<file path="src/rtl/execute_pipeline_ctrl.sv">
// Execute-stage sequencing for the 16-bit core: load-use bubbles, branch/jump
// redirects, multi-cycle MUL occupancy, and saturating stall/flush counters.
//
// state    | meaning
// ---------+-----------------------------------------------------------------
// RUN      | normal issue; redirect, MUL start and load-use are evaluated
// MUL_WAIT | MUL held in EX; r_mul_cnt counts remaining hold cycles

module execute_pipeline_ctrl #(
    parameter int          MUL_LAT = 4,
    parameter logic [4:0]  OP_MUL  = 5'b00010,
    parameter logic [4:0]  OP_LOAD = 5'b10000,
    parameter logic [4:0]  OP_JMP  = 5'b11000,
    parameter logic [4:0]  OP_BEQ  = 5'b11001,
    parameter logic [4:0]  OP_BGT  = 5'b11010,
    parameter logic [4:0]  OP_BLT  = 5'b11011
) (
    input  logic        clk,
    input  logic        reset,
    input  logic        id_valid,
    input  logic [4:0]  id_src1,
    input  logic [4:0]  id_src2,
    input  logic        ex_valid,
    input  logic [4:0]  ex_opcode,
    input  logic [4:0]  ex_dest,
    input  logic        ZF,
    input  logic        GF,
    input  logic        LF,
    input  logic [15:0] ex_target,
    output logic        stall,
    output logic        bubble,
    output logic        flush,
    output logic        ex_hold,
    output logic        pc_sel,
    output logic [15:0] pc_target,
    output logic        mul_busy,
    output logic [15:0] stall_count,
    output logic [15:0] flush_count
);

    typedef enum logic {
        RUN      = 1'b0,
        MUL_WAIT = 1'b1
    } state_t;

    // The RUN start cycle is the first hold cycle, so the wait phase needs MUL_LAT-2 more.
    localparam logic [3:0] MUL_CNT_INIT = 4'(MUL_LAT - 2);

    state_t      r_state;
    state_t      w_next_state;
    logic [3:0]  r_mul_cnt;
    logic [3:0]  w_next_mul_cnt;
    logic [15:0] r_stall_count;
    logic [15:0] r_flush_count;

    logic w_taken;
    logic w_mul_start;
    logic w_load_use;
    logic w_src_match;

    logic w_stall;
    logic w_bubble;
    logic w_flush;
    logic w_ex_hold;
    logic w_pc_sel;

    always_comb begin
        w_taken = 1'b0;
        if (ex_valid) begin
            if (ex_opcode == OP_JMP)
                w_taken = 1'b1;
            else if (ex_opcode == OP_BEQ && ZF)
                w_taken = 1'b1;
            else if (ex_opcode == OP_BGT && GF)
                w_taken = 1'b1;
            else if (ex_opcode == OP_BLT && LF)
                w_taken = 1'b1;
        end
    end

    assign w_mul_start = ex_valid && (ex_opcode == OP_MUL);
    assign w_src_match = (id_src1 == ex_dest) || (id_src2 == ex_dest);
    // $R0 is never written, so a load targeting it cannot create a hazard.
    assign w_load_use  = ex_valid && (ex_opcode == OP_LOAD) && (ex_dest != 5'd0) &&
                         id_valid && w_src_match;

    always_comb begin
        w_next_state   = r_state;
        w_next_mul_cnt = r_mul_cnt;
        w_stall        = 1'b0;
        w_bubble       = 1'b0;
        w_flush        = 1'b0;
        w_ex_hold      = 1'b0;
        w_pc_sel       = 1'b0;

        case (r_state)
            RUN: begin
                if (w_taken) begin
                    w_pc_sel = 1'b1;
                    w_flush  = 1'b1;
                    w_bubble = 1'b1;
                end else if (w_mul_start) begin
                    w_ex_hold      = 1'b1;
                    w_stall        = 1'b1;
                    w_next_state   = MUL_WAIT;
                    w_next_mul_cnt = MUL_CNT_INIT;
                end else if (w_load_use) begin
                    w_stall  = 1'b1;
                    w_bubble = 1'b1;
                end
            end

            MUL_WAIT: begin
                if (r_mul_cnt != 4'd0) begin
                    w_ex_hold      = 1'b1;
                    w_stall        = 1'b1;
                    w_next_mul_cnt = r_mul_cnt - 4'd1;
                end else begin
                    w_next_state = RUN;
                end
            end

            default: begin
                w_next_state   = RUN;
                w_next_mul_cnt = 4'd0;
            end
        endcase
    end

    always_ff @(posedge clk) begin
        if (reset) begin
            r_state       <= RUN;
            r_mul_cnt     <= 4'd0;
            r_stall_count <= 16'd0;
            r_flush_count <= 16'd0;
        end else begin
            r_state   <= w_next_state;
            r_mul_cnt <= w_next_mul_cnt;
            if (w_stall && (r_stall_count != 16'hFFFF))
                r_stall_count <= r_stall_count + 16'd1;
            if (w_pc_sel && (r_flush_count != 16'hFFFF))
                r_flush_count <= r_flush_count + 16'd1;
        end
    end

    // Control outputs are forced low while reset is held, even mid-MUL.
    assign stall       = w_stall   & ~reset;
    assign bubble      = w_bubble  & ~reset;
    assign flush       = w_flush   & ~reset;
    assign ex_hold     = w_ex_hold & ~reset;
    assign pc_sel      = w_pc_sel  & ~reset;
    assign pc_target   = (w_pc_sel && !reset) ? ex_target : 16'h0000;
    assign mul_busy    = (r_state == MUL_WAIT) && !reset;
    assign stall_count = r_stall_count;
    assign flush_count = r_flush_count;

endmodule

</file>
<file path="config.mk">
export PLATFORM = ihp-sg13g2
export DESIGN_NAME = execute_pipeline_ctrl
export DESIGN_NICKNAME = d
export VERILOG_FILES = /design/src/rtl/execute_pipeline_ctrl.sv
export SDC_FILE = /design/constraint.sdc
export NUM_CORES = 1
export LEC_CHECK = 0
export BUFFER_PORTS_ARGS = -buffer_cell sg13g2_buf_2
export CAP_MARGIN = 15
export CORE_MARGIN = 17
export CORE_UTILIZATION = 50
export DETAILED_ROUTE_END_ITERATION = 16
export PLACE_DENSITY_LB_ADDON = 0.15
export SLEW_MARGIN = 30
export SYNTH_ARGS = -nofsm -noshare
export SYNTH_HDL_FRONTEND = slang
export SYNTH_SLANG_ARGS = --single-unit
</file>
<file path="constraint.sdc">
create_clock -name clk -period 2.12 [get_ports clk]
set_clock_uncertainty 0.1 [all_clocks]
set_input_delay 0.318 -clock clk [delete_from_list [all_inputs] [get_ports clk]]
set_output_delay 0.318 -clock clk [all_outputs]
set_load 0.01 [all_outputs]
</file>
# Word-level counts from Yosys, hierarchy flattened
# Index checks and enable logic that the tools add are counted.
# op_classes
eq_ne	13
reduce_logical	17
muxes	23
n_bitwise	6
addsub	3
# ops
op	n
adder 16 x 1 -> 16 bit, second input constant	2
!= test 16 bit, second input constant	2
equality test 5 bit, second input constant	5
two-way mux 1 bit	16
two-way mux 16 bit	1
logical AND 1 bit	12
two-way mux 4 bit	3
equality test 5 bit	2
case mux 4 bit (2 select lines)	1
equality test 5 x 2 -> 1 bit, second input constant	1
nonzero test 5 bit	1
bitwise AND 1 bit	4
!= test 2 bit, second input constant	2
case mux 1 bit (2 select lines)	2
nonzero test 4 bit	1
subtractor 4 x 1 -> 4 bit, second input constant	1
AND reduction 3 bit	1
!= test 2 x 1 -> 1 bit, second input constant	1
inverter 1 bit	2
zero test 1 bit	1
logical OR 1 bit	1
# totals
regBits	37
word_cells	66
output_inout_bits	54

# Depth between registers and ports, before layout
# depth
word_depth	11
mapped_depth	8
depth_no_buf	6

# Worst setup path before layout
# Ideal clock, no wire load.
# synth_path
path_type	input-to-output
from	in ex_valid
to	out pc_target[10]
stages	7
required_time_ns	1.702
path_slack_ns	0.493
arrival_ns	1.209
cell_sequence	nand2_1 -> nor4_1 -> and3_1 -> buf_2 -> nor2b_2 -> buf_2 -> and2_1
# synth_via
elab_chain_cells	5
# synth_rtl
item	line	source
from (decl)	23	input logic ex_valid,
two-way mux 1 bit	69	if (ex_valid) begin
two-way mux 1 bit	98	if (w_taken) begin
two-way mux 1 bit	96	case (r_state)
logical AND 1 bit	152	assign pc_target = (w_pc_sel && !reset) ? ex_target : 16'h0000;
two-way mux 16 bit	152	
to (decl)	35	output logic [15:0] pc_target,
# Every way passes these cells.

# Final worst setup path
# layout_path
from	in ex_opcode[4]
to	out pc_target[12]
# layout_via
elab_chain_cells	11
elab_cells_between_ends	16
cone_classes	eq/ne: 4; mux: 8; reduce/logical: 4
# layout_rtl
item	line	source
from (decl)	24	input logic [4:0] ex_opcode,
equality test 5 bit	76	else if (ex_opcode == OP_BLT && LF)
logical AND 1 bit	76	
two-way mux 1 bit	76	
two-way mux 1 bit	74	else if (ex_opcode == OP_BGT && GF)
two-way mux 1 bit	72	else if (ex_opcode == OP_BEQ && ZF)
two-way mux 1 bit *	70	if (ex_opcode == OP_JMP)
two-way mux 1 bit *	69	
two-way mux 1 bit *	98	
two-way mux 1 bit *	96	
logical AND 1 bit *	152	
two-way mux 16 bit *	152	
# Every way passes the cells marked *; elsewhere a longest branch is shown, timed or not.

==> summary.txt <==
Status
  • Status: completed

Clock tree
  • TritonCTS clock tree: built
  • Cts repair resizes: 0
  • Total setup buffers inserted after CTS: 0
  • Clock sinks: 37
  • CTS clk-pin slew, worst paths: 0.04 ns
  • Worst-Skew Late Latency: 0.22 ns
  • Hold_buf cts: 0
  • H-tree Lvls: 3
  • CTS buffer count: 9
  • Clock root buffer: buf_4
  • Longest Clk Path Bufs: 2

Layout
  • Synth-to-Final Area Change: 30.3%
  • Diode count: 0
  • Commonest non-fill, non-tap cell in the layout: buf_2
  • Nets: 464
  • Final non-filler cell total: 422
  • Commonest non-fill, non-tap cells in the layout: buf_2, dfrbpq_1, tiehi
  • Layout cell share with drive strength beyond 1: 26.3%

Global route
  • GRT overflow: 0
  • Pin count of the biggest net entering global routing: 9
  • First-pass GRT wire length: 14.0 mm
  • Gr usage total: 7.94%
  • Initial antenna violation count: 0
  • Vias in the first global route: 2254

Floorplanning
  • Core area: 7890 µm²
  • Die Y: 125 µm
  • Starting Density: 52.5%
  • Row count: 23
  • Die ar.: 15600 µm²
  • DIE WIDTH: 125 µm
  • Tapcell count: 0
  • # IOs: 97

Critical path
  • Crit path kind: input pin to output pin
  • Setup crit end kind: output pin
  • WP data required: 1.70 ns
  • Kind of start point of the critical path: input pin
  • Crit path arrival time: 1.36 ns
  • Crit path max fanout: 8

Detailed routing
  • WL per Instance: 20.8 µm
  • Number of remaining DRC errors: 0
  • ANT nets after route: 0
  • Via-to-Cell Ratio: 5.22
  • Total wire length: 8.79 mm
  • 1st-pass router iterations: 4
  • Initial DRC count: 142
  • Vias: 2201

Power
  • P per Cell Area: 249 nW/µm²
  • Leakage: 177 nW
  • Max VDD drop: 3.04 mV

Yosys
  • Synth Register Bits: 37
  • Syn. warnings: 1
  • Mapped cell area: 4140 µm²
  • Register area share after synthesis: 43.7%
  • Synth Flop Type: dfrbpq_1
  • Synth cell types: 32
  • Gate Count Post-Synth: 276
  • Post-synthesis average cell area: 15.0 µm²

Place
  • Hpwl dp: 7.19 mm
  • Dpl cells: 410
  • Final Wtd Congestion: 0.539
  • IO Port Bufs: 96

Timing
  • Max_slew headroom: 84.8%
  • Min Hold Slack: 0.209 ns
  • Total Negative Setup Slacks: 0 ns
  • Final Hold Fails: 0
  • Worst-Margin Slew: 0.382 ns
  • Peak Freq: 0.562 GHz
  • Unrepaired setup endpoints after global routing: false
  • Final setup fails: 0
  • Fin. max-slew vios: 0
  • Max-fanout violation count: 0
  • Fin crit period: 1.78 ns
  • Crit share post-route: 83.9%

Min path
  • Worst hold path class: flip-flop to flip-flop

Run
  • Max-cap violations: 0
==> cell usage after synthesis, drive strengths merged (6+ instances only) <==
master	n	area, µm²
a21o	11	140
a21oi	17	154
and2	22	200
and4	6	87.1
buf	12	125
dfrbpq	37	1810
inv	20	109
nand2	15	116
nand3	20	181
nand4	8	87.1
nor2	37	272
nor2b	8	76.2
nor3	14	134
nor4	8	98.0
xnor2	8	116
xor2	17	247
==> worst max-delay path: stages <==
cell and delay (ns):
buf_2 0.06, nand2_1 0.09, nor4_1 0.17, and3_1 0.19
nor2b_2 0.17, buf_1 0.16, and2_1 0.11, buf_2 0.09
==> report_power, final <==
| group | switching [mW] | internal, mW |
|---|---|---|
| logic | 0.0393 | 0.0358 |
| registers | 0.000956 | 0.943 |
| clock network | 0.166 | 0.160 |
==> registers in the layout, indices dropped and copies added, names as in the netlist <==
| signal | flops |
|---|---|
| r_mul_cnt | 4 |
| r_state | 1 |
| stall_count | 16 |
| flush_count | 16 |
==> cells by family after synthesis <==
logic type	synth area share, %
xor gates and xnor gates	8.76
DFF	43.7
AOI/OAI and AO/OA	8.58
other	0.175
and+or+nand+nor	32.2
buffers and inverters	5.65
muxes	0.876
==> worst paths after layout <==
check	from	to	slack, ns	depth (start not counted)
worst max-delay path	ex_opcode[4]	pc_target[12]	0.34	8
worst min-delay path	r_mul_cnt[3]	r_mul_cnt[3]	0.21	2
worst max register to register	flush_count[0]	flush_count[14]	0.41	6
worst min register to register	r_mul_cnt[3]	r_mul_cnt[3]	0.21	2
==> metrics by stage <==
step / utilization (%) / total power [mW] / instance area (µm²) / setup slack [ns]
2_1_floorplan: - / 0.992 / 4410 / 0.493
3_3_place_gp: 66.6 / 1.03 / 5250 / 0.359
3_5_place_dp: 66.6 / 1.03 / 5250 / 0.353
4_1_cts: 68.5 / 1.36 / 5400 / 0.353
5_1_grt: 68.5 / 1.40 / 5400 / 0.216
6_report: 68.5 / 1.35 / 5400 / 0.341
==> cell type report <==
cell class | instances | area (µm²)
clock buffers | 9 | 131
clock inverters | 3 | 16.3
fillers | 415 | 2490
inverters | 20 | 109
multi-input cells | 206 | 2090
flip-flops and latches | 37 | 1810
tie cells | 37 | 269
repair buffers | 110 | 973
==> routing by layer <==
metal	routed length (µm)	up-vias	global-route usage [%]	share of wire (%)
Metal5	0	-	0	0
Metal4	161	0	0.121	1.8
Metal3	3510	36	11.5	40
Metal2	5120	950	21.4	58
Metal1	-	1215	-	-
No activity file was read; power rests on OpenSTA's default activity.
